This design was run with modified .lib files in place of the original ASAP7 PDK's. Gate delays, capacitances and power were changed (see the excerpt below), so these are not the results of the original ASAP7. The PDK's .lef, .gds and wire RC files are unchanged.

===== config.mk =====
export PLATFORM = asap7
export DESIGN_NAME = haz_scoreboard
export DESIGN_NICKNAME = d
export VERILOG_FILES = /design/src/rtl/haz_scoreboard.sv
export SDC_FILE = /design/constraint.sdc
export NUM_CORES = 1
export LEC_CHECK = 0
export BC_NLDM_LIB_FILES = /design/modified/asap7sc7p5t_AO_RVT_FF_nldm_211120.lib /design/modified/asap7sc7p5t_INVBUF_RVT_FF_nldm_220122.lib /design/modified/asap7sc7p5t_OA_RVT_FF_nldm_211120.lib /design/modified/asap7sc7p5t_SIMPLE_RVT_FF_nldm_211120.lib /design/modified/asap7sc7p5t_SEQ_RVT_FF_nldm_220123.lib
export BUFFER_PORTS_ARGS = -buffer_cell BUFx4_ASAP7_75t_R
export CAP_MARGIN = 20
export CORE_AREA = 1 1 14.1 14.3
export CORNER = BC
export CTS_BUF_LIST = BUFx8_ASAP7_75t_R
export DETAILED_ROUTE_END_ITERATION = 8
export DIE_AREA = 0 0 15.1 15.3
export HOLD_SLACK_MARGIN = 5.0
export PLACE_DENSITY = 0.76
export SLEW_MARGIN = 10
export SYNTH_ARGS = -nofsm -noshare
export SYNTH_HDL_FRONTEND = slang
export SYNTH_SLANG_ARGS = --single-unit

===== constraint.sdc =====
# times in ps, capacitances in fF
create_clock -name i_clk -period 240 [get_ports i_clk]
set_input_delay 24 -clock i_clk [delete_from_list [all_inputs] [get_ports i_clk]]
set_output_delay 24 -clock i_clk [all_outputs]
set_load 2 [all_outputs]

===== src/rtl/haz_scoreboard.sv =====
// ---------------------------------------------------------------------------
// haz_scoreboard
//   Hazard unit that sits beside decode. Each architectural register has a
//   small countdown giving the number of cycles until its in-flight result
//   can be forwarded. Decode is stalled while a source operand is not yet
//   forwardable. Compare/branch ops resolve in decode and need the value one
//   cycle earlier than normal ops, which are forwarded into EX.
//
// Ports
//   i_clk, i_rst_n       clock (rising edge), async active-low reset
//   i_valid_0            decode holds a valid instruction
//   i_flush              kill the decode instruction this cycle
//   i_uses_a_0/_b_0      instruction reads source a / b
//   i_is_cmp_0           operands needed in decode (compare/branch)
//   i_is_write_0         instruction writes destination c
//   i_is_load_0          writer is a load (longer latency)
//   i_reg_*_select_0     source a, source b, destination c indices
//   o_nop                stall decode / inject bubble this cycle
//   o_busy               some register still has a result in flight
//   o_stall_cycles       saturating count of cycles with o_nop high
// ---------------------------------------------------------------------------
module haz_scoreboard #(
   parameter int REG_SELECT = 5,
   parameter int ALU_LAT    = 1,
   parameter int LOAD_LAT   = 2,
   parameter int CNT_W      = 16,
   parameter int ZERO_REG   = 1
) (
   input  logic                  i_clk,
   input  logic                  i_rst_n,
   input  logic                  i_valid_0,
   input  logic                  i_flush,
   input  logic                  i_uses_a_0,
   input  logic                  i_uses_b_0,
   input  logic                  i_is_cmp_0,
   input  logic                  i_is_write_0,
   input  logic                  i_is_load_0,
   input  logic [REG_SELECT-1:0] i_reg_a_select_0,
   input  logic [REG_SELECT-1:0] i_reg_b_select_0,
   input  logic [REG_SELECT-1:0] i_reg_c_select_0,
   output logic                  o_nop,
   output logic                  o_busy,
   output logic [CNT_W-1:0]      o_stall_cycles
);

   localparam int NREG = 2 ** REG_SELECT;
   localparam int CW   = $clog2(LOAD_LAT + 1);

   typedef logic [CW-1:0] cnt_t;

   cnt_t             r_cnt [NREG];
   logic [CNT_W-1:0] r_stallCycles;

   cnt_t w_slack;
   cnt_t w_cntA;
   cnt_t w_cntB;
   cnt_t w_loadVal;
   logic w_zeroA;
   logic w_zeroB;
   logic w_zeroC;
   logic w_blockA;
   logic w_blockB;
   logic w_nop;
   logic w_issue;
   logic w_write;
   logic w_busy;

   // A compare needs the value in decode itself, so it tolerates no
   // remaining latency; a normal op can still catch the forward into EX.
   assign w_slack   = i_is_cmp_0 ? '0 : cnt_t'(1);
   assign w_cntA    = r_cnt[i_reg_a_select_0];
   assign w_cntB    = r_cnt[i_reg_b_select_0];
   assign w_zeroA   = (ZERO_REG != 0) && (i_reg_a_select_0 == '0);
   assign w_zeroB   = (ZERO_REG != 0) && (i_reg_b_select_0 == '0);
   assign w_zeroC   = (ZERO_REG != 0) && (i_reg_c_select_0 == '0);
   assign w_blockA  = i_uses_a_0 && !w_zeroA && (w_cntA > w_slack);
   assign w_blockB  = i_uses_b_0 && !w_zeroB && (w_cntB > w_slack);

   // Blocking uses the current (pre-update) counts, so an instruction whose
   // source equals its destination waits on the older writer.
   assign w_nop     = i_valid_0 && !i_flush && (w_blockA || w_blockB);
   assign w_issue   = i_valid_0 && !i_flush && !w_nop;
   assign w_write   = w_issue && i_is_write_0 && !w_zeroC;
   assign w_loadVal = i_is_load_0 ? cnt_t'(LOAD_LAT) : cnt_t'(ALU_LAT);

   // Busy whenever any register still has a result in flight.
   always_comb begin
      w_busy = 1'b0;
      for (int r = 0; r < NREG; r++) begin
         if (r_cnt[r] != '0) begin
            w_busy = 1'b1;
         end
      end
   end

   // Counters tick down every cycle, including during stalls and flushes.
   // A newly issued writer reloads its destination, overriding the tick so
   // the newest latency wins on a write-after-write.
   always_ff @(posedge i_clk or negedge i_rst_n) begin
      if (!i_rst_n) begin
         for (int r = 0; r < NREG; r++) begin
            r_cnt[r] <= '0;
         end
      end else begin
         for (int r = 0; r < NREG; r++) begin
            if (w_write && (i_reg_c_select_0 == REG_SELECT'(r))) begin
               r_cnt[r] <= w_loadVal;
            end else if (r_cnt[r] != '0) begin
               r_cnt[r] <= r_cnt[r] - cnt_t'(1);
            end
         end
      end
   end

   // Stall-cycle counter sticks at all-ones rather than wrapping.
   always_ff @(posedge i_clk or negedge i_rst_n) begin
      if (!i_rst_n) begin
         r_stallCycles <= '0;
      end else if (w_nop && !(&r_stallCycles)) begin
         r_stallCycles <= r_stallCycles + CNT_W'(1);
      end
   end

   assign o_nop          = w_nop;
   assign o_busy         = w_busy;
   assign o_stall_cycles = r_stallCycles;

endmodule


===== asap7_excerpts/config.mk =====
# Excerpt of asap7/config.mk
# The design's config.mk overrides what is set with ?=.
export DONT_USE_CELLS          = *x1p*_ASAP7* *xp*_ASAP7*
export DONT_USE_CELLS          += SDF* ICG*
export PLACE_DENSITY ?= 0.60
export MIN_ROUTING_LAYER       ?= M2
export MIN_CLK_ROUTING_LAYER   ?= M4
export MAX_ROUTING_LAYER       ?= M7

===== asap7_excerpts/tech.lef =====
# Excerpt of asap7/lef/asap7_tech_1x_201209.lef
LAYER M2
  TYPE ROUTING ;
  DIRECTION HORIZONTAL ;
  WIDTH 0.018 ;
  PITCH 0.045 0.036 ;
END M2
LAYER M3
  TYPE ROUTING ;
  DIRECTION VERTICAL ;
  PITCH 0.036 ;
  WIDTH 0.018 ;
END M3
LAYER M4
  TYPE ROUTING ;
  DIRECTION HORIZONTAL ;
  PITCH 0.048 ;
  WIDTH 0.024 ;
END M4
LAYER M5
  TYPE ROUTING ;
  DIRECTION VERTICAL ;
  PITCH 0.048 ;
  WIDTH 0.024 ;
END M5
LAYER M6
  TYPE ROUTING ;
  DIRECTION HORIZONTAL ;
  PITCH 0.064 ;
  WIDTH 0.032 ;
END M6
LAYER M7
  TYPE ROUTING ;
  DIRECTION VERTICAL ;
  PITCH 0.064 ;
  WIDTH 0.032 ;
  TYPE ROUTING ;
  DIRECTION VERTICAL ;
END M7
# Excerpt of asap7/lef/asap7sc7p5t_28_R_1x_220121a.lef
SITE asap7sc7p5t
  CLASS CORE ;
  SIZE 0.054 BY 0.270 ;
END asap7sc7p5t

===== asap7_excerpts/setRC.tcl =====
# Excerpt of asap7/setRC.tcl
# kohm/um and fF/um, for estimates until the routed wires are extracted.
set_layer_rc -layer M2 -resistance 4.62311E-02 -capacitance 1.84542E-01
set_layer_rc -layer M3 -resistance 3.63251E-02 -capacitance 1.53955E-01
set_layer_rc -layer M4 -resistance 2.03083E-02 -capacitance 1.89434E-01
set_layer_rc -layer M5 -resistance 1.93005E-02 -capacitance 1.71593E-01
set_layer_rc -layer M6 -resistance 1.18619E-02 -capacitance 1.76146E-01
set_layer_rc -layer M7 -resistance 1.25311E-02 -capacitance 1.47030E-01
set_wire_rc -signal -resistance 3.23151E-02 -capacitance 1.73323E-01
set_wire_rc -clock -resistance 5.13971E-02 -capacitance 1.44549E-01

===== asap7_excerpts/modified/cells.lib =====
/* modified .lib (not the original values) */
/* An excerpt, not the whole library; the values are the modified ones that the flow read. Cells:
   for some kinds of gate, the type with the most total area after synthesis of run 1. Some cells of
   the worst setup path after layout of run 1 are included. Delay tables are given for some arcs of
   that path, cut to the rows and columns near its slews and loads. Further tables are examples,
   with their first few index points only. Units and nominal conditions, the same in each file, are
   given once. Everything else is left out. */
/* /design/modified/asap7sc7p5t_AO_RVT_FF_nldm_211120.lib (modified) */
library (asap7sc7p5t_AO_RVT_FF_nldm_211120) {
  delay_model : table_lookup;
  capacitive_load_unit (1,ff);
  leakage_power_unit : "1pW";
  time_unit : "1ps";
  voltage_unit : "1V";
  nom_voltage : 0.77;
  lu_table_template (delay_template_7x7_x1) {
    variable_1 : input_net_transition;
    variable_2 : total_output_net_capacitance;
  }
  power_lut_template (power_template_7x7_x1) {
    variable_1 : input_transition_time;
    variable_2 : total_output_net_capacitance;
  }
  cell (AO21x1_ASAP7_75t_R) {
    area : 0.08748;
    leakage_power () {
      value : 40.1874;
    }
    pin (Y) {
      direction : output;
      function : "(A1 * A2) + (B)";
      timing () {
        related_pin : "A1";
        timing_sense : positive_unate;
        timing_type : combinational;
        cell_rise (delay_template_7x7_x1) {
          index_1 ("5, 10");
          index_2 ("0.72, 1.44");
          values ( \
            "7.99858, 9.47414", \
            "8.5681, 10.0461" \
          );
        }
      }
      internal_power () {
        related_pin : "B";
        when : "(!A1 * !A2)";
        rise_power (power_template_7x7_x1) {
          index_1 ("5, 10");
          index_2 ("0.72, 1.44, 2.88");
          values ( \
            "0.145739, 0.152595, 0.158541", \
            "0.138741, 0.144383, 0.150537" \
          );
        }
      }
    }
    pin (A1) {
      direction : input;
      capacitance : 0.539407;
    }
    pin (A2) {
      direction : input;
      capacitance : 0.551731;
    }
    pin (B) {
      direction : input;
      capacitance : 0.551983;
    }
  }
}
/* /design/modified/asap7sc7p5t_INVBUF_RVT_FF_nldm_220122.lib (modified) */
library (asap7sc7p5t_INVBUF_RVT_FF_nldm_211120) {
  lu_table_template (delay_template_7x7_x1) {
    variable_1 : input_net_transition;
    variable_2 : total_output_net_capacitance;
  }
  cell (BUFx2_ASAP7_75t_R) {
    area : 0.0729;
    leakage_power () {
      value : 53.9267;
    }
    pin (Y) {
      direction : output;
      function : "A";
    }
    pin (A) {
      direction : input;
      capacitance : 0.721303;
    }
  }
  cell (BUFx6f_ASAP7_75t_R) {
    area : 0.1458;
    pin (Y) {
      direction : output;
      function : "A";
      timing () {
        related_pin : "A";
        timing_sense : positive_unate;
        timing_type : combinational;
        cell_rise (delay_template_7x7_x1) {
          index_1 ("5, 10");
          index_2 ("11.52, 23.04");
          values ( \
            "9.01501, 12.0903", \
            "9.89366, 12.9677" \
          );
        }
      }
    }
    pin (A) {
      direction : input;
      capacitance : 1.66645;
    }
  }
  cell (INVx1_ASAP7_75t_R) {
    area : 0.04374;
    leakage_power () {
      value : 30.6592;
    }
    pin (Y) {
      direction : output;
      function : "!A";
      timing () {
        related_pin : "A";
        timing_sense : negative_unate;
        timing_type : combinational;
        cell_rise (delay_template_7x7_x1) {
          index_1 ("5, 10, 20");
          index_2 ("0.72, 1.44, 2.88");
          values ( \
            "3.7066, 5.11599, 7.87579", \
            "4.76141, 6.31614, 9.0635", \
            "6.25416, 8.31931, 11.5735" \
          );
        }
      }
    }
    pin (A) {
      direction : input;
      capacitance : 0.615344;
    }
  }
}
/* /design/modified/asap7sc7p5t_OA_RVT_FF_nldm_211120.lib (modified) */
library (asap7sc7p5t_OA_RVT_FF_nldm_211120) {
  lu_table_template (delay_template_7x7_x1) {
    variable_1 : input_net_transition;
    variable_2 : total_output_net_capacitance;
  }
  cell (OA211x2_ASAP7_75t_R) {
    area : 0.11664;
    leakage_power () {
      value : 95.5869;
    }
    pin (Y) {
      direction : output;
      function : "(A1 * B * C) + (A2 * B * C)";
      timing () {
        related_pin : "A1";
        timing_sense : positive_unate;
        timing_type : combinational;
        cell_rise (delay_template_7x7_x1) {
          index_1 ("5, 10, 20");
          index_2 ("1.44, 2.88, 5.76");
          values ( \
            "15.8744, 18.2397, 22.1462", \
            "17.0385, 19.3253, 23.2507", \
            "19.2799, 21.6223, 25.5328" \
          );
        }
      }
    }
    pin (A1) {
      direction : input;
      capacitance : 0.530343;
    }
    pin (A2) {
      direction : input;
      capacitance : 0.559011;
    }
    pin (B) {
      direction : input;
      capacitance : 0.428277;
    }
    pin (C) {
      direction : input;
      capacitance : 0.438316;
    }
  }
}
/* /design/modified/asap7sc7p5t_SIMPLE_RVT_FF_nldm_211120.lib (modified) */
library (asap7sc7p5t_SIMPLE_RVT_FF_nldm_250407) {
  lu_table_template (delay_template_7x7) {
    variable_1 : input_net_transition;
    variable_2 : total_output_net_capacitance;
  }
  power_lut_template (power_template_7x7) {
    variable_1 : input_transition_time;
    variable_2 : total_output_net_capacitance;
  }
  cell (AND2x2_ASAP7_75t_R) {
    area : 0.08748;
    cell_leakage_power : 59.4032;
    leakage_power () {
      value : 59.4032;
    }
    pin (Y) {
      direction : output;
      function : "(A * B)";
      timing () {
        related_pin : "A";
        timing_sense : positive_unate;
        timing_type : combinational;
        cell_rise (delay_template_7x7) {
          index_1 ("5, 10");
          index_2 ("1.44, 2.88, 5.76");
          values ( \
            "8.64928, 10.1303, 12.6851", \
            "9.2266, 10.7062, 13.2576" \
          );
        }
      }
    }
    pin (A) {
      direction : input;
      capacitance : 0.644701;
    }
    pin (B) {
      direction : input;
      capacitance : 0.657793;
    }
  }
  cell (NAND2x1_ASAP7_75t_R) {
    area : 0.08748;
    cell_leakage_power : 50.3857;
    leakage_power () {
      value : 50.3857;
    }
    pin (Y) {
      direction : output;
      function : "(!A) + (!B)";
      timing () {
        related_pin : "A";
        timing_sense : negative_unate;
        timing_type : combinational;
        cell_rise (delay_template_7x7) {
          index_1 ("5, 10, 20");
          index_2 ("0.72, 1.44");
          values ( \
            "5.58356, 7.02518", \
            "6.76367, 8.2139", \
            "8.8519, 10.5774" \
          );
        }
      }
      internal_power () {
        related_pin : "B";
        rise_power (power_template_7x7) {
          index_1 ("5, 10");
          index_2 ("0.72, 1.44, 2.88");
          values ( \
            "0.261582, 0.285994, 0.30833", \
            "0.238578, 0.259758, 0.284393" \
          );
        }
      }
    }
    pin (A) {
      direction : input;
      capacitance : 0.917133;
    }
    pin (B) {
      direction : input;
      capacitance : 0.918467;
    }
  }
  cell (NOR2x1_ASAP7_75t_R) {
    area : 0.08748;
    cell_leakage_power : 22.019;
    leakage_power () {
      value : 22.019;
    }
    pin (Y) {
      direction : output;
      function : "(!A * !B)";
      timing () {
        related_pin : "B";
        timing_sense : negative_unate;
        timing_type : combinational;
        cell_rise (delay_template_7x7) {
          index_1 ("5, 10, 20");
          index_2 ("0.72, 1.44");
          values ( \
            "3.22544, 4.28511", \
            "3.96941, 5.09225", \
            "4.92413, 6.42735" \
          );
        }
      }
    }
    pin (A) {
      direction : input;
      capacitance : 1.08944;
    }
    pin (B) {
      direction : input;
      capacitance : 1.10419;
    }
  }
  cell (OR3x2_ASAP7_75t_R) {
    area : 0.10206;
    pin (Y) {
      direction : output;
      function : "(A) + (B) + (C)";
      timing () {
        related_pin : "C";
        timing_sense : positive_unate;
        timing_type : combinational;
        cell_fall (delay_template_7x7) {
          index_1 ("5, 10, 20, 40");
          index_2 ("1.44, 2.88, 5.76");
          values ( \
            "19.7868, 22.1551, 25.9748", \
            "20.5122, 22.8762, 26.6949", \
            "21.8886, 24.2495, 28.0739", \
            "24.2823, 26.6932, 30.5721" \
          );
        }
      }
    }
    pin (A) {
      direction : input;
      capacitance : 0.693845;
    }
    pin (B) {
      direction : input;
      capacitance : 0.649922;
    }
    pin (C) {
      direction : input;
      capacitance : 0.682012;
    }
  }
  cell (OR3x4_ASAP7_75t_R) {
    area : 0.13122;
    pin (Y) {
      direction : output;
      function : "(A) + (B) + (C)";
      timing () {
        related_pin : "C";
        timing_sense : positive_unate;
        timing_type : combinational;
        cell_rise (delay_template_7x7) {
          index_1 ("5, 10, 20, 40");
          index_2 ("2.88, 5.76");
          values ( \
            "12.96, 14.9903", \
            "14.2502, 16.2797", \
            "16.7694, 18.7761", \
            "20.6611, 22.7251" \
          );
        }
      }
    }
    pin (A) {
      direction : input;
      capacitance : 0.693714;
    }
    pin (B) {
      direction : input;
      capacitance : 0.650109;
    }
    pin (C) {
      direction : input;
      capacitance : 0.68081;
    }
  }
  cell (OR5x1_ASAP7_75t_R) {
    area : 0.11664;
    cell_leakage_power : 51.4265;
    leakage_power () {
      value : 51.4265;
    }
    pin (Y) {
      direction : output;
      function : "(A) + (B) + (C) + (D) + (E)";
      timing () {
        related_pin : "C";
        timing_sense : positive_unate;
        timing_type : combinational;
        cell_fall (delay_template_7x7) {
          index_1 ("10, 20");
          index_2 ("0.72, 1.44, 2.88");
          values ( \
            "24.8504, 27.4247, 31.5976", \
            "26.304, 28.8762, 33.0471" \
          );
        }
      }
    }
    pin (A) {
      direction : input;
      capacitance : 0.60138;
    }
    pin (B) {
      direction : input;
      capacitance : 0.553827;
    }
    pin (C) {
      direction : input;
      capacitance : 0.551702;
    }
    pin (D) {
      direction : input;
      capacitance : 0.552133;
    }
    pin (E) {
      direction : input;
      capacitance : 0.595348;
    }
  }
  cell (TIEHIx1_ASAP7_75t_R) {
    area : 0.04374;
    cell_leakage_power : 0.510259;
    leakage_power () {
      value : 0.510259;
    }
    pin (H) {
      direction : output;
      function : "1";
    }
  }
  cell (XNOR2x2_ASAP7_75t_R) {
    area : 0.16038;
    cell_leakage_power : 120.405;
    leakage_power () {
      value : 120.405;
    }
    pin (Y) {
      direction : output;
      function : "(A * B) + (!A * !B)";
      timing () {
        related_pin : "B";
        timing_sense : non_unate;
        timing_type : combinational;
        cell_rise (delay_template_7x7) {
          index_1 ("5, 10, 20");
          index_2 ("1.44, 2.88");
          values ( \
            "11.7626, 13.081", \
            "12.6138, 13.9282", \
            "14.1417, 15.4553" \
          );
        }
      }
    }
    pin (A) {
      direction : input;
      capacitance : 1.19046;
    }
    pin (B) {
      direction : input;
      capacitance : 1.11577;
    }
  }
}
/* /design/modified/asap7sc7p5t_SEQ_RVT_FF_nldm_220123.lib (modified) */
library (asap7sc7p5t_SEQ_RVT_FF_nldm_220123) {
  lu_table_template (delay_template_7x7) {
    variable_1 : input_net_transition;
    variable_2 : total_output_net_capacitance;
  }
  power_lut_template (passive_power_template_7x1) {
    variable_1 : input_transition_time;
  }
  cell (DFFASRHQNx1_ASAP7_75t_R) {
    area : 0.37908;
    leakage_power () {
      value : 175.417;
    }
    pin (QN) {
      direction : output;
      function : "IQN";
      timing () {
        related_pin : "CLK";
        timing_sense : non_unate;
        timing_type : rising_edge;
        cell_fall (delay_template_7x7) {
          index_1 ("10, 20");
          index_2 ("1.44, 2.88, 5.76");
          values ( \
            "38.6197, 44.4309, 53.2909", \
            "41.192, 47.0112, 55.8716" \
          );
        }
      }
    }
    pin (CLK) {
      direction : input;
      capacitance : 0.649066;
      internal_power () {
        when : "(!D * !RESETN * !SETN * !QN)";
        rise_power (passive_power_template_7x1) {
          index_1 ("5, 10");
          values ( \
            "0.44154, 0.435151" \
          );
        }
      }
    }
    pin (D) {
      direction : input;
      capacitance : 0.804223;
    }
    pin (RESETN) {
      direction : input;
      capacitance : 1.03575;
    }
    pin (SETN) {
      direction : input;
      capacitance : 1.50215;
    }
    ff (IQN,IQNN) {
      clear : "!SETN";
      clocked_on : "CLK";
      next_state : "!D";
      preset : "!RESETN";
    }
  }
}

The following results are with the modified .lib, not the original.
# Yosys cells after proc, flatten, opt, wreduce, memory -nomap -nowiden
# Cells that the tools add are included.
[op_classes]
n_div = 0
addsub = 33
muxes = 104
reduce_logical = 117
n_bitwise = 2
magnitude_cmp = 4
n_eq_ne = 31
multipliers = 0
shift = 0
[op_table]
columns = ["cell", "n"]
rows = [
  ["2-bit two-way mux", 69],
  ["2-bit nonzero test", 64],
  ["5-bit == test, second input constant", 16],
  ["2-bit by 1-bit subtractor with 2-bit output, second input constant", 32],
  ["1-bit logical AND", 42],
  ["5-bit by 4-bit == test with 1-bit output, second input constant", 8],
  ["1-bit two-way mux", 33],
  ["2-bit binary-select mux with 5-bit select", 2],
  ["5-bit by 3-bit == test with 1-bit output, second input constant", 4],
  ["16-bit by 1-bit adder with 16-bit output, second input constant", 1],
  ["16-bit AND reduction", 1],
  ["5-bit logical NOT", 3],
  ["6-bit >= comparator, second input constant", 2],
  ["5-bit NOT with 6-bit output", 2],
  ["5-bit by 2-bit == test with 1-bit output, second input constant", 2],
  ["1-bit logical NOT", 6],
  ["5-bit by 1-bit == test with 1-bit output, second input constant", 1],
  ["2-bit by 1-bit > comparator with 1-bit output", 2],
  ["1-bit logical OR", 1],
]
[totals]
romBits = 0
mem_count = 0
in_bits = 24
word_cells = 324
regBits = 80
ram_bits = 0
output_inout_bits = 18
latch_bits = 0

# Logic depth before layout (Yosys ltp)
# Gate-level depths: netlist of run 1.
[logic_depth]
word_depth = 33
mapped_depth = 14
ltp_nobuf = 9

# Least setup slack after synthesis of run 1
# Ideal clock, no wire load.
[synth_timing]
path_type = "reg-to-reg"
start = "register r_stallCycles[2] (netlist: o_stall_cycles[2])"
end = "register r_stallCycles[10] (netlist: o_stall_cycles[10])"
path_slack_ps = 0.3
arrival_time_ps = 226.4
stages_incl_launch_ff = 10
period_less_slack_ps = 239.7
required_ps = 226.7
n_path_buf = 0
setup_time_ps = 13.3
cell_sequence = "DFFASRHQNx1 OR5x1 OR3x2 OR3x2 OR5x1 OR3x2 NOR2x1 OR3x2 OR3x4 XNOR2x2"
[synth_via]
elab_chain_cells = 3
elab_cells_between_ends = 4
classes_between = "1 x add/sub; 3 x reduce/logical"
[synth_lines]
columns = ["item", "line_no", "text"]
rows = [
  ["from (decl)", "52", "logic [CNT_W-1:0] r_stallCycles;"],
  ["from (signal assigned)", "120", "r_stallCycles <= r_stallCycles + CNT_W'(1);"],
  ["branches (longest 3 deep; another with 16-bit by 1-bit adder with 16-bit output)", "n/a", ""],
]
# Parallel ways; which one is timed is not known.
# A chain may end at the register's enable or synchronous reset.

# Final worst setup path of run 1
[layout_timing]
start = "register r_stallCycles[2] (netlist: o_stall_cycles[2])"
end = "register r_stallCycles[6] (netlist: o_stall_cycles[6])"
# Same word-level chain as after synthesis.

# Use of the excerpt's cells after synthesis of run 1
[synth_cell_usage]
columns = ["lib_cell", "n", "total_area_um2"]
rows = [
  ["DFFASRHQNx1", 80, 30.326],
  ["AO21x1", 94, 8.223],
  ["NAND2x1", 63, 5.511],
  ["OA211x2", 38, 4.432],
  ["NOR2x1", 45, 3.937],
  ["AND2x2", 44, 3.849],
  ["INVx1", 71, 3.106],
  ["BUFx2", 38, 2.770],
  ["XNOR2x2", 7, 1.123],
  ["OR5x1", 8, 0.933],
  ["OR3x4", 4, 0.525],
  ["OR3x2", 4, 0.408],
  ["BUFx6f", 1, 0.146],
  ["TIEHIx1", 1, 0.044],
  ["types not in the excerpt (20)", 144, 18.415],
  ["all cells", 642, 83.748],
]

# Slew, load and delay along the final worst setup path of run 1
# Loads are pin plus wire capacitance. Wire resistance can move a delay away from a plain table lookup.
[layout_launch]
path_type = "reg-to-reg"
launch_clock_arrival_ps = 25.6
[layout_path_arcs]
columns = ["lib_cell", "arc", "edge_in_out", "input_wire_delay_ps", "input_slew_ps", "fanout", "output_load_fF", "arc_delay_ps", "t_out_ps"]
rows = [
  ["DFFASRHQNx1", "CLK -> QN", "rise -> fall", 0.0, 10.4, 2, 1.76, 39.9, 65.5],
  ["OR5x1", "C -> Y", "fall -> fall", 0.2, 19.5, 2, 1.84, 29.9, 95.6],
  ["OR3x2", "C -> Y", "fall -> fall", 0.2, 14.5, 2, 1.66, 21.5, 117.2],
  ["OR3x2", "C -> Y", "fall -> fall", 0.1, 8.9, 5, 4.52, 24.6, 141.9],
  ["OR5x1", "E -> Y", "fall -> fall", 0.3, 15.9, 2, 1.75, 30.3, 172.5],
  ["OR3x2", "C -> Y", "fall -> fall", 0.1, 14.1, 2, 2.57, 22.8, 195.4],
  ["NOR2x1", "B -> Y", "fall -> rise", 0.2, 11.1, 1, 0.66, 4.0, 199.6],
  ["OR3x2", "B -> Y", "rise -> rise", 0.0, 5.6, 1, 1.85, 10.3, 210.0],
  ["BUFx6f", "A -> Y", "rise -> rise", 0.2, 7.6, 12, 11.93, 8.1, 218.2],
  ["OR3x4", "C -> Y", "rise -> rise", 3.5, 14.2, 2, 1.91, 14.6, 236.3],
  ["XNOR2x2", "B -> Y", "rise -> rise", 0.2, 6.3, 1, 0.97, 11.5, 248.0],
]
[layout_path_end]
arrival_time_ps = 248.1
required_ps = 253.1
path_slack_ps = 5.1

The following results are with the modified .lib, not the original.
==> results of run 1 <==
## final cells by class
cell class,instances,area (sq um),area share (%)
Clock inverter,5,0.554,0.572
Tie cell,80,3.50,3.61
Tap cell,96,2.80,2.89
Clock buffer,9,1.57,1.63
Multi-Input combinational cell,451,47.4,48.9
Timing Repair Buffer,79,7.63,7.87
Inverter,71,3.11,3.21
Sequential cell,80,30.3,31.3
## per-layer routing
| metal | part of all wire, % | up-vias | global-route usage (%) |
|---|---|---|---|
| M7 | 0 | - | 0 |
| M3 | 52 | 487 | 22.1 |
| M1 | - | 2439 | - |
| M4 | 11 | 48 | 2.39 |
| M5 | 3.3 | 0 | 3.25 |
| M6 | 0 | 0 | 0 |
| M2 | 34 | 3581 | 22.9 |
## stage by stage
| step | cell area (sq um) | std cells | setup TNS [ps] | utilization, % |
|---|---|---|---|---|
| CTS | 96.5 | 868 | 0 | 57.0 |
| floorplan | 87.2 | 721 | 0 | - |
| detailed placement | 94.4 | 854 | 0 | 55.7 |
| finish | 96.8 | 871 | 0 | 57.2 |
| global route | 96.8 | 871 | -0.387 | 57.2 |
| global placement | 94.4 | 854 | 0 | 55.7 |
## worst max-delay path by stage
| stage | start | cells past startpoint | endpoint |
|---|---|---|---|
| 2_1_floorplan | o_stall_cycles[2] | 9 | o_stall_cycles[10] |
| 3_3_place_gp | o_stall_cycles[3] | 9 | o_stall_cycles[4] |
| 3_5_place_dp | o_stall_cycles[3] | 9 | o_stall_cycles[6] |
| 4_1_cts | o_stall_cycles[2] | 9 | o_stall_cycles[6] |
| 5_1_grt | o_stall_cycles[2] | 10 | o_stall_cycles[6] |
| 6_report | o_stall_cycles[2] | 10 | o_stall_cycles[6] |
## cell usage after synthesis (all sizes together)
cell type  count  share of area, %
AO21          94               9.8
DFFASRHQN     80                36
INV           71               3.7
NAND2         63               6.6
NOR2          45               4.7
AND2          44               4.6
BUF           39               3.5
OA211         38               5.3
AOI211        32               6.7
AND4          28               3.4
OA21          20               2.4
AND5          12               1.7
AOI21         11               1.5
AND3          10               1.0
OR3            9               1.2
XNOR2          9               1.8
OR5            8               1.1
OAI21          5              0.70
NAND3          4              0.77
OR4            4              0.52
AO22           3              0.47
AOI221         2              0.49
AOI22          2              0.35
NOR3           2              0.38
OA22           2              0.35
OR2            2              0.21
AO221          1              0.17
OA221          1              0.28
TIEHI          1             0.052
## power groups by stage
stage,logic [uW],clock network (uW),registers (uW)
after floorplan,196,0,493
after global placement,315,0,484
after detailed placement,319,0,485
after CTS,320,412,478
after global routing,339,427,479
final,326,410,478
## cells by family (layout without fill, tap and decap cells)
logic type | after synthesis | in the layout
DFF | 80 | 80
buffers and inverters | 110 | 164
AOI/OAI and AO/OA | 211 | 211
other | 1 | 80
xor gates and xnor gates | 9 | 9
and+or+nand+nor | 231 | 231
## state kept, by name (all words and copies together), names as in the netlist
register and count:
r_cnt 64, o_stall_cycles 16
==> summary by stage, run 1 <==
Setup path
The most numerous cell type found on the critical path is OR3x2_ASAP7_75t_R. Of all nets on the critical path, the largest fanout is 12. The signal on the critical path passes through OR5x1 > OR3x2 > OR3x2 > OR5x1 > OR3x2 > NOR2x1 > OR3x2 > BUFx6f > OR3x4 > XNOR2x2. For flop-to-flop paths, the worst setup slack is 5 ps. The worst register-to-register path begins at o_stall_cycles[2]. The startpoint class of the critical path is a flip-flop. The worst register-to-register path has a depth of 10.

The worst setup path is captured at a flip-flop. The slowest stage of the critical path belongs to the cell DFFASRHQNx1_ASAP7_75t_R. Together, buffers and inverters on the worst path number 1. The signal arrival time at the worst endpoint is 248 ps. The worst register-to-register path ends at o_stall_cycles[6]. The setup path with the least slack is of type flip-flop to flip-flop. The top cell family by delay on the critical path is simple AND/OR/NAND/NOR gates. The required time at the endpoint of the critical path is 253 ps.

The largest single stage delay on the critical path is about 40 ps.

Floorplanning
The floorplan row count is 48. The core box area is 169 sq um. The full die area is 231 sq um. The floorplan die height is 15.3 um. The chip width is 15.1 um.

The initial standard-cell utilization of the core is 49.4%. The number of top-level design ports is 42.

Routing
The final routed wire length divided by cell count is 2.23 um. The M2 routed wirelength after detailed routing is approximately 660 um. The post-detailed-routing wire length is 1940 um. The number of design-rule violations left by the first detailed-router iteration is 206. The wire length on M3 is 1000 um.

Using the TritonRoute via totals, the vias-per-cell ratio works out to 7.53. In the routed design, unresolved DRC markers number 0. The final route contains 6555 vias.

The number of search-and-repair iterations in the first detailed-routing pass is 4. The M4 wirelength from detailed routing is 217 um. Once detail routing completed, the nets flagged for antenna violations numbered 0.

Power
Per report_power, the combinational group accounts for 26.9% of the total. For this design the ratio of total power to cell area is 12500 nW/um^2. The part of the power in the clock network is about a third. In this run switching power makes up between 30 and 40% of total power. Per report_power, the sequential group accounts for 39.4% of the total. The internal portion of the total power is 779 uW.

The analysis attributes to net switching a power of 434 uW. IR analysis of the VDD net gives a maximum drop of 5.23 mV. The static leakage is approximately 0.039 uW.

The design draws around 1200 uW.

Clock network
The clock reaches the later pin of the worst-skew pair after 26 ps. Post-CTS repair changed the size of 0 cells. TritonCTS built the clock tree. The post-CTS repair timing setup buffer count is 0. The clock-pin transition on the worst setup and hold timing paths is between 10 and 15 ps. The post-cts hold buffer count is 0. The number of clock buffers added by TritonCTS is 9. CTS built an H-tree with a depth of 3. The clock net in this run drives a total of 80 sinks. The cell chosen for the clock root is BUFx8_ASAP7_75t_R. The maximum buffer depth of the clock tree is 2.

GRT
The number of global-route vias before repair came to 6166. Entering global routing, the biggest net connects a little over 80 pins. The global-route usage over all layers is 10.4%. Summed over all layers, the global routing overflow is 0. The first global-routing pass estimated 3040 um of wire.

Timing
The final critical path takes up 97.9% of the cycle. The final hold violation count is 2. The setup skew after layout is roughly 2.8 ps. For the finished layout, the period the worst path requires is ~230 ps. The number of pins with negative max-slew slack in the final report is 0. The post-route worst setup slack is 5.06 ps. The worst hold slack is -5.91 ps. For this run, the top clock speed supported by timing is 4260 MHz. At the pin with the least slew margin, the transition time is 252 ps. The final count of negative-setup-slack endpoints is 0. Headroom to the max-slew limit came out at between 20% and 30%.

Yosys
The synthesized netlist devotes under 10% of its cell area to XOR and XNOR gates. After synthesis the cells add up to 83.7 sq um. Synthesis instantiated 34 different standard cells from the library. The cell count after synthesis came out at 642.

The mean post-synth cell area is 0.130 sq um. The complex-gate fraction of the synthesized area is between 20% and 30%. For this run, the number of Yosys warnings is 1.

The sequential area share after synthesis is around 36%. After Yosys synthesis, and, or, nand and nor cells account for 26.2% of the synthesized area. The number of flip-flops and latches in the synthesized netlist is 80. The dominant combinational cell family by area after synthesis is compound AO/OA/AOI/OAI gates. After Yosys synthesis, full adders, half adders and majority gates account for 0% of the synthesized area.

Place
OpenSTA, run right after detailed placement, puts the worst setup slack at 2.36 ps. The post-detailed-placement half-perimeter wirelength is roughly 1500 um. Port buffering added 41 buffers. At the end of routability-driven placement, the weighted congestion stood at 0.577.

Worst hold path
The min-delay analysis places its worst path in the category primary input to asynchronous set/reset pin.

Final layout
The final layout contains 796 nets. The number of filler instances in the final layout is 905. The most common cell after layout, fill and taps aside is AO21x1_ASAP7_75t_R.

The count of inserted antenna diode cells is 0. In the layout the commonest cells are AO21x1_ASAP7_75t_R, DFFASRHQNx1_ASAP7_75t_R, TIEHIx1_ASAP7_75t_R. The layout cell share with drive strength beyond 1 is 28.0%. The synthesis-to-finish area growth is 15.6%.

Status
The final reports fail on negative hold slack. The flow ran to the end, but the final reports show violations.

Flow run
Max-cap violations in this run came to 0.
No activity file was read; power rests on OpenSTA's default activity.
==> inputs of run 2 (changes only) <==
Settings changed: ABC_AREA set to 1, CORE_AREA 1 1 14.1 14.3 to 1 1 16.8 17, DIE_AREA 0 0 15.1 15.3 to 0 0 17.8 18.
The following results are with the modified .lib, not the original.
==> run 2 against run 1 <==
- the run now ends clean
- register-to-register slack improved by 18 ps
- total power grew to 2.9 times the previous value
- synthesized cell count up 50%
- first-iteration DRC count shrank 27%
- largest cell class unchanged
- largest power group is now combinational cells
- highest routed layer unchanged
==> summary by stage, run 2 <==
Timing
The part of the cycle the worst path needs is 90.4%. The pin slew with the least headroom to its limit is 157 ps. The final hold violation count is 0.

The clock period minus worst slack is 217 ps. The worst pin sits at a relative slew slack of 51.0%. The final sum of negative setup slack is 0 ps. The number of pins with negative max-slew slack in the final report was 0. Setup repair after global routing left no endpoint under its margin. The top achievable clock speed is 4610 MHz. The final count of negative-setup-slack endpoints is 0.

For the final database, setup skew stands at between 3 and 4 ps.

Power
The switching power summed over all nets is 1500 uW. The design internal power is 2020 uW. The sequential fraction of design power is 36.6%.

The post-layout total power is about 3500 uW. The share of power burned in combinational logic is 51.7%. The proportion of total power due to net switching is between 40% and 50%. The total power per unit cell area is 27100 nW/um^2. The static leakage is 0.0442 uW.

The worst-case vdd ir drop is 11.0 mV. The part of the power in the clock network is 11.7%.

Floorplanning
The floorplan has a little under 60 rows. The chip width is 17.8 um. The core region is approximately 250 sq um. The initial standard-cell utilization of the core is 49.4%.

The number of top-level design ports is 42. The full die area is approximately 320 sq um. The floorplan die height is 18 um.

Yosys
Ranked by total cell area, the synthesized netlist is headed by DFFASRHQNx1_ASAP7_75t_R, AOI21x1_ASAP7_75t_R, NAND3x1_ASAP7_75t_R. The proportion of register bits with asynchronous set or reset after synthesis is 100%. The biggest area contributor in the post-synthesis netlist is DFFASRHQNx1_ASAP7_75t_R. Ranked by instance count, the synthesized netlist is headed by AOI21x1_ASAP7_75t_R, INVx1_ASAP7_75t_R, NAND2x1_ASAP7_75t_R, DFFASRHQNx1_ASAP7_75t_R, NOR2x1_ASAP7_75t_R. The sequential area share after synthesis is 24.9%.

The fraction of synthesized cell area taken by the top area cell type is around 25%. The most common cell in the netlist is AOI21x1_ASAP7_75t_R. The netlist area before placement is 122 sq um. The main flop type after synthesis is DFFASRHQNx1_ASAP7_75t_R. In this run, synthesis produced a sequential element count of 80. The count of distinct cell types in the synthesized netlist is 33. The average instance in the mapped netlist occupies 0.126 sq um. The number of standard cells after synthesis is 966.

The warning count from the yosys run is 1.

Final layout
The register with the most flip-flops in the layout has 64 of them. The library cells used most frequently in the layout, excluding fill and tap cells, are AOI21x1_ASAP7_75t_R, INVx1_ASAP7_75t_R, NAND2x1_ASAP7_75t_R. The net count of the finished layout is 1077.

The synthesis-to-finish area growth is 6.75%. The largest register by flop count is r_cnt. Leaving out fill and tap cells, the most frequent cell in the layout is AOI21x1_ASAP7_75t_R. The final cell utilization of the core is 52.7%. The repair_antennas step left the layout with diodes totalling 0. In the final layout, the share of cells above drive strength 1 is about 15%.

The number of filler instances in the final layout is roughly 1300.

Clock network
The post-CTS repair timing setup buffer count is 0. Counting every sink on the clock net gives 80. After clock tree synthesis, the clock-pin slew on the worst setup and hold paths is roughly 12 ps. The number of buffers created by CTS is 9. The clock passes through at most 2 buffers. Clock latency on the worst-skew pair, taken at its later pin, is 26 ps. The number of gates resized after CTS was 0. The H-tree was split into 3 levels. The CTS tree is done. The cell chosen for the clock root is BUFx8_ASAP7_75t_R. The post-cts hold buffer count is 0.

Routing
For this run, the detailed router's first-pass iteration total came to 4. The routed via count divided by cell count is 7.25. The via count of the routed design is around 8500.

After detailed routing, the wire length on M2 is 939 um. Dividing the detail-routed wire length by the instance count gives 2.09 um. For this block, the routed nets add up to 2460 um of wire.

In this run, the number of DRC markers left after iteration 0 of detailed routing was 151. After detailed routing, the number of remaining DRC violations is 0. The number of routed nets with antenna violations is 0.

Wire segments on M3 add up to 1220 um in the final route. After detailed routing, the M4 layer carries 272 um of wire.

Status
The run finished with clean final reports.

Setup path
In this run the critical register-to-register path is launched from r_cnt[32]. The capturing point of the worst reg2reg path is r_cnt[9]. The required time at the endpoint of the critical path is 252 ps.

The worst setup path category is flip-flop to flip-flop. Along the worst path, the maximum fanout reaches 40. Data arrives at the worst endpoint at 229 ps. The worst setup path is captured at a flip-flop. Setup slack on the worst reg-to-reg path comes out at 23 ps. The worst setup path is launched from a flip-flop. The source of the critical timing path is r_cnt[32].

The worst register-to-register path has a depth of 14.

Place
The port buffer count is between 40 and 50. Detailed placement finished with a half-perimeter wire length of 1770 um. The final estimated routing congestion in global placement is 0.580.

Worst hold path
The path class of the lowest-slack min-delay path is primary input to asynchronous set/reset pin.

GRT
For this run the aggregate overflow at the end of global routing stands at 0. The largest net degree at the start of global routing is about 80. The global-route usage over all layers is 9.39%. The number of global-route vias before repair was 7659. The first global-routing pass estimated around 3900 um of wire.

Flow run
Max-cap violations in this run came to 0.
run 2: changes by cell type after synthesis, moves of 17 or more:
cell | previous run | this run
AOI211x1_ASAP7_75t_R | 32 | 2
AO21x1_ASAP7_75t_R | 94 | 16
NAND3x1_ASAP7_75t_R | 4 | 58
NOR2x1_ASAP7_75t_R | 45 | 69
XOR2x2_ASAP7_75t_R | 0 | 38
BUFx2_ASAP7_75t_R | 38 | 20
AND2x2_ASAP7_75t_R | 44 | 2
AND5x1_ASAP7_75t_R | 12 | 32
OA21x2_ASAP7_75t_R | 20 | 3
OA211x2_ASAP7_75t_R | 38 | 0
BUFx6f_ASAP7_75t_R | 1 | 18
AOI21x1_ASAP7_75t_R | 11 | 225
NAND2x1_ASAP7_75t_R | 63 | 100
INVx1_ASAP7_75t_R | 71 | 181
run 2: cell type report:
| type | count | area (sq um) | area share (%) |
|---|---|---|---|
| inverters | 191 | 8.57 | 6.58 |
| multi-input cells | 635 | 75.9 | 58.3 |
| clock buffers | 9 | 1.57 | 1.21 |
| flip-flops and latches | 80 | 30.3 | 23.3 |
| repair buffers | 56 | 6.20 | 4.76 |
| tie cells | 80 | 3.50 | 2.69 |
| clock inverters | 7 | 0.773 | 0.593 |
| well taps | 116 | 3.38 | 2.60 |
run 2: cells by family after synthesis:
family                 Yosys count  synth area share [%]
AO/OA/AOI/OAI                  269                  25.7
XOR/XNOR                        38                  5.00
buffers and inverters          250                  12.9
flip-flops                      80                  24.9
other                            1                0.0359
AND/OR/NAND/NOR                328                  31.5
run 2: worst max path at each step:
stage                        end  slack, ps  cells after the start
2_1_floorplan  o_stall_cycles[4]         65                     16
5_1_grt                    o_nop         19                     12
3_3_place_gp           r_cnt[13]         44                     15
3_5_place_dp           r_cnt[13]         40                     15
6_report                r_cnt[9]         23                     14
4_1_cts                    o_nop         27                     12
run 2: through the flow:
step | worst slack (ps) | instances | area [sq um] | hold slack [ps]
floorplan | 65.1 | 1045 | 125 | 8.45
global placement | 43.7 | 1158 | 128 | 36.6
detailed placement | 39.8 | 1158 | 128 | 36.4
finish | 23.1 | 1174 | 130 | 1.37
global route | 18.7 | 1174 | 130 | 5.38
CTS | 27.2 | 1174 | 130 | 6.51
run 2: per-layer routing:
metal	vias up	track usage, %	share of wire, %
M5	0	1.69	1.2
M3	502	18.7	49
M1	3243	-	-
M7	-	0	0
M4	22	2.27	11
M6	0	0	0
M2	4741	23.1	38
run 2: power by group through the flow:
stage | logic, uW | clock network (uW) | registers [uW]
floorplan | 1630 | 0 | 1230
global placement | 1800 | 0 | 1300
detailed placement | 1820 | 0 | 1300
CTS | 1830 | 418 | 1290
global route | 1910 | 431 | 1310
finish | 1820 | 413 | 1290
run 2: worst max-delay path, cell delays in order, from the launching register on:
cell	delay, ps
DFFASRHQNx1_ASAP7_75t_R	51
INVx1_ASAP7_75t_R	16
NAND2x1_ASAP7_75t_R	6
AOI21x1_ASAP7_75t_R	7
NOR3x1_ASAP7_75t_R	7
NOR3x1_ASAP7_75t_R	7
NOR2x1_ASAP7_75t_R	5
NAND2x1_ASAP7_75t_R	5
NAND2x1_ASAP7_75t_R	5
AOI21x1_ASAP7_75t_R	10
NOR3x2_ASAP7_75t_R	15
BUFx24_ASAP7_75t_R	15
NAND3x1_ASAP7_75t_R	18
INVx1_ASAP7_75t_R	6
NOR2x1_ASAP7_75t_R	4
==> inputs of run 3 (changes only) <==
--- a/config.mk
+++ b/config.mk
@@ -17,3 +17,3 @@
 export HOLD_SLACK_MARGIN = 5.0
-export PLACE_DENSITY = 0.76
+export PLACE_DENSITY = 0.73
 export SLEW_MARGIN = 10
==> constraint.sdc (replaced) <==
# times in ps, capacitances in fF
create_clock -name i_clk -period 250 [get_ports i_clk]
set_input_delay 25 -clock i_clk [delete_from_list [all_inputs] [get_ports i_clk]]
set_output_delay 25 -clock i_clk [all_outputs]
set_load 10 [all_outputs]
The following results are with the modified .lib, not the original.
==> run 3 against run 2 <==
- via count up 0.98%
- register-to-register slack gained 24 ps
- critical path type is now flip-flop to primary output
- total power fell by 0.22%
- largest power group unchanged
- combinational power increased by 3%
- critical endpoint is now o_nop
- final cell count up 0.17%
- non-clock buffer count increased by 2
==> summary by stage, run 3 (synthesized netlist as in run 2, its figures left out) <==
Setup path
STA classifies the critical path startpoint as a flip-flop. Among the stages of the critical path, the cell type that occurs most often is NAND2x1_ASAP7_75t_R. The sort of element at the end of the critical path is a primary output.

For the worst setup path, the data arrival time is 201 ps. Traced cell by cell, the critical path runs through INVx1 > NAND2x1 > AOI21x1 > NOR3x1 > NOR3x1 > NOR2x1 > NAND2x1 > NAND2x1 > AOI21x1 > NOR2x1 > NOR2x2 > BUFx4. The worst setup path category is flip-flop to primary output. The worst path buffer plus inverter count is 2. For this run, the slowest stage of the critical path takes 50 ps.

The number of cells on the critical path is 12. The top cell family by delay on the critical path is simple AND/OR/NAND/NOR gates. The worst register-to-register path has a depth of 15. The cell with the largest stage delay on the worst path is DFFASRHQNx1_ASAP7_75t_R. Of all nets on the critical path, the largest fanout is 16. The required time at the endpoint of the critical path is 225 ps.

Floorplanning
For this configuration, the core starts out at a cell density of 49.4%. The die covers 320 sq um. The number of top-level design ports is between 40 and 50. The initialized floorplan defines 58 standard-cell rows.

The die is 18 um tall. The core box area is 247 sq um. The die is 17.8 um wide.

Flow run
Across the run, the number of max-cap violations was 0.

GRT
The number of global-route vias before repair is 7555. The global-route usage over all layers is 9.41%. The wire length of the first global-routing pass is around 4000 um. Entering global routing, the biggest net connects 81 pins. The total global routing overflow is 0.

Power
The worst-case vdd ir drop is 12.5 mV. The total power per unit cell area is 27100 nW/um^2. The static leakage is 0.0439 uW.

Final layout
The count of nets after finishing is 1079. At the end of the flow the core is filled with cells to 52.7%. The post-route netlist has roughly 15% of its cells at a drive strength greater than 1.

The layout has 1233 filler cells. The number of flip-flops in the largest register is 64. Leaving out fill and tap cells, the most frequent cells in the layout are AOI21x1_ASAP7_75t_R, INVx1_ASAP7_75t_R, NAND2x1_ASAP7_75t_R. For this run, the number of standard cells in the final layout without fillers is 1176. The count of inserted antenna diode cells is 0. The synthesis-to-finish area growth is 6.60%.

r_cnt holds more flip-flops than any other register. The library cell used most frequently in the layout, excluding fill and tap cells, is AOI21x1_ASAP7_75t_R.

Clock network
In this run, CTS created clock tree buffers numbering 9. The clock net sink count is 80. The CTS tree is done.

The cell chosen for the clock root is BUFx8_ASAP7_75t_R. In this run, post-CTS repair resized a total of 0 instances. The H-tree was split into 3 levels. Clock-pin slew was measured on the worst setup and hold paths at about 9.9 ps. The maximum buffer depth of the clock tree is 2. The clock insertion delay at the later pin of the skew report is 26 ps.

Timing
The final count of negative-setup-slack endpoints is 0. On the final layout, the worst hold slack is 5.27 ps. At the pin with the least slew margin, the transition time is 179 ps. Setup repair after global routing left no endpoint under its margin. The final sum of negative setup slack is 0 ps. The part of the cycle the worst path needs is 90.4%.

The final hold violation count is 0. The setup skew after layout is around 3 ps. The clock period minus worst slack is approximately 230 ps. The number of pins with negative max-slew slack in the final report was 0. The worst slew slack as a fraction of its limit is 44.0%. The post-route worst setup slack is 24.0 ps. For this run, the top clock speed supported by timing is 4420 MHz.

Place
The port buffer count is 41. The wire-length estimate of the detail-placed layout is 1780 um. The final estimated routing congestion in global placement is between 0.5 and 0.6. The total placed cells including tap cells is 1159.

Before CTS, the worst setup slack after placement is 48.6 ps.

Status
The run finished with clean final reports.

Routing
The routed layout has 8591 vias. The number of routed nets with antenna violations is 0. For this run, the detailed router's first-pass iteration total came to 6. The number of design-rule violations left by the first detailed-router iteration is 126. The final routed wire length divided by cell count is 2.11 um. The post-detailed-routing wire length is approximately 2500 um. In the routed layout, each cell is associated on average with a via count of 7.31.

After detailed routing, the number of remaining DRC violations is 0.

Worst hold path
The path class of the tightest hold or removal check is primary input to asynchronous set/reset pin.
-- run 3: cell count changes in the layout (fill, tap and decap cells not counted), sizes merged --
cell	previous run	this run
BUF	65	67
-- run 3: what timing repair did --
action                    CTS  global route
setup buffers               0             0
hold buffers                0             1
hold endpoints to repair    0             1
-- run 3: path summary, 6_finish.rpt --
path	endpoint	slack (ps)	start
hold reg to reg	o_stall_cycles[15]	38	o_stall_cycles[15]
setup reg to reg	o_stall_cycles[3]	47	o_stall_cycles[1]
hold / removal	o_stall_cycles[3]	5	i_rst_n
setup / recovery	o_nop	24	r_cnt[32]
min in group i_clk	r_cnt[7]	23	i_is_load_0
max in group asynchronous	r_cnt[5]	184	i_rst_n
-- run 3: area by class of cell --
cell class,instances,area [sq um],share of cell area (%)
tap,116,3.38,2.60
multi-input combinational,635,75.9,58.4
clock buffer,9,1.57,1.21
tie,80,3.50,2.69
sequential,80,30.3,23.3
clock inverter,7,0.773,0.594
timing repair buffer,58,6.01,4.62
inverter,191,8.57,6.59
-- run 3: per-layer routing --
metal / track usage (%) / wire, um
M4: 2.61 / 276
M2: 24.0 / 990
M7: 0 / 0
M3: 17.8 / 1180
M5: 1.60 / 33
M6: 0 / 0
-- run 3: power by group --
part           internal, uW  switching, uW
sequential              902            337
clock                   167            229
combinational           876           1010
-- run 3: per-stage QoR --
stage	power [uW]	area, sq um
detailed placement	3130	128
global placement	3110	128
CTS	3530	130
floorplan	2880	125
global route	3640	130
finish	3520	130
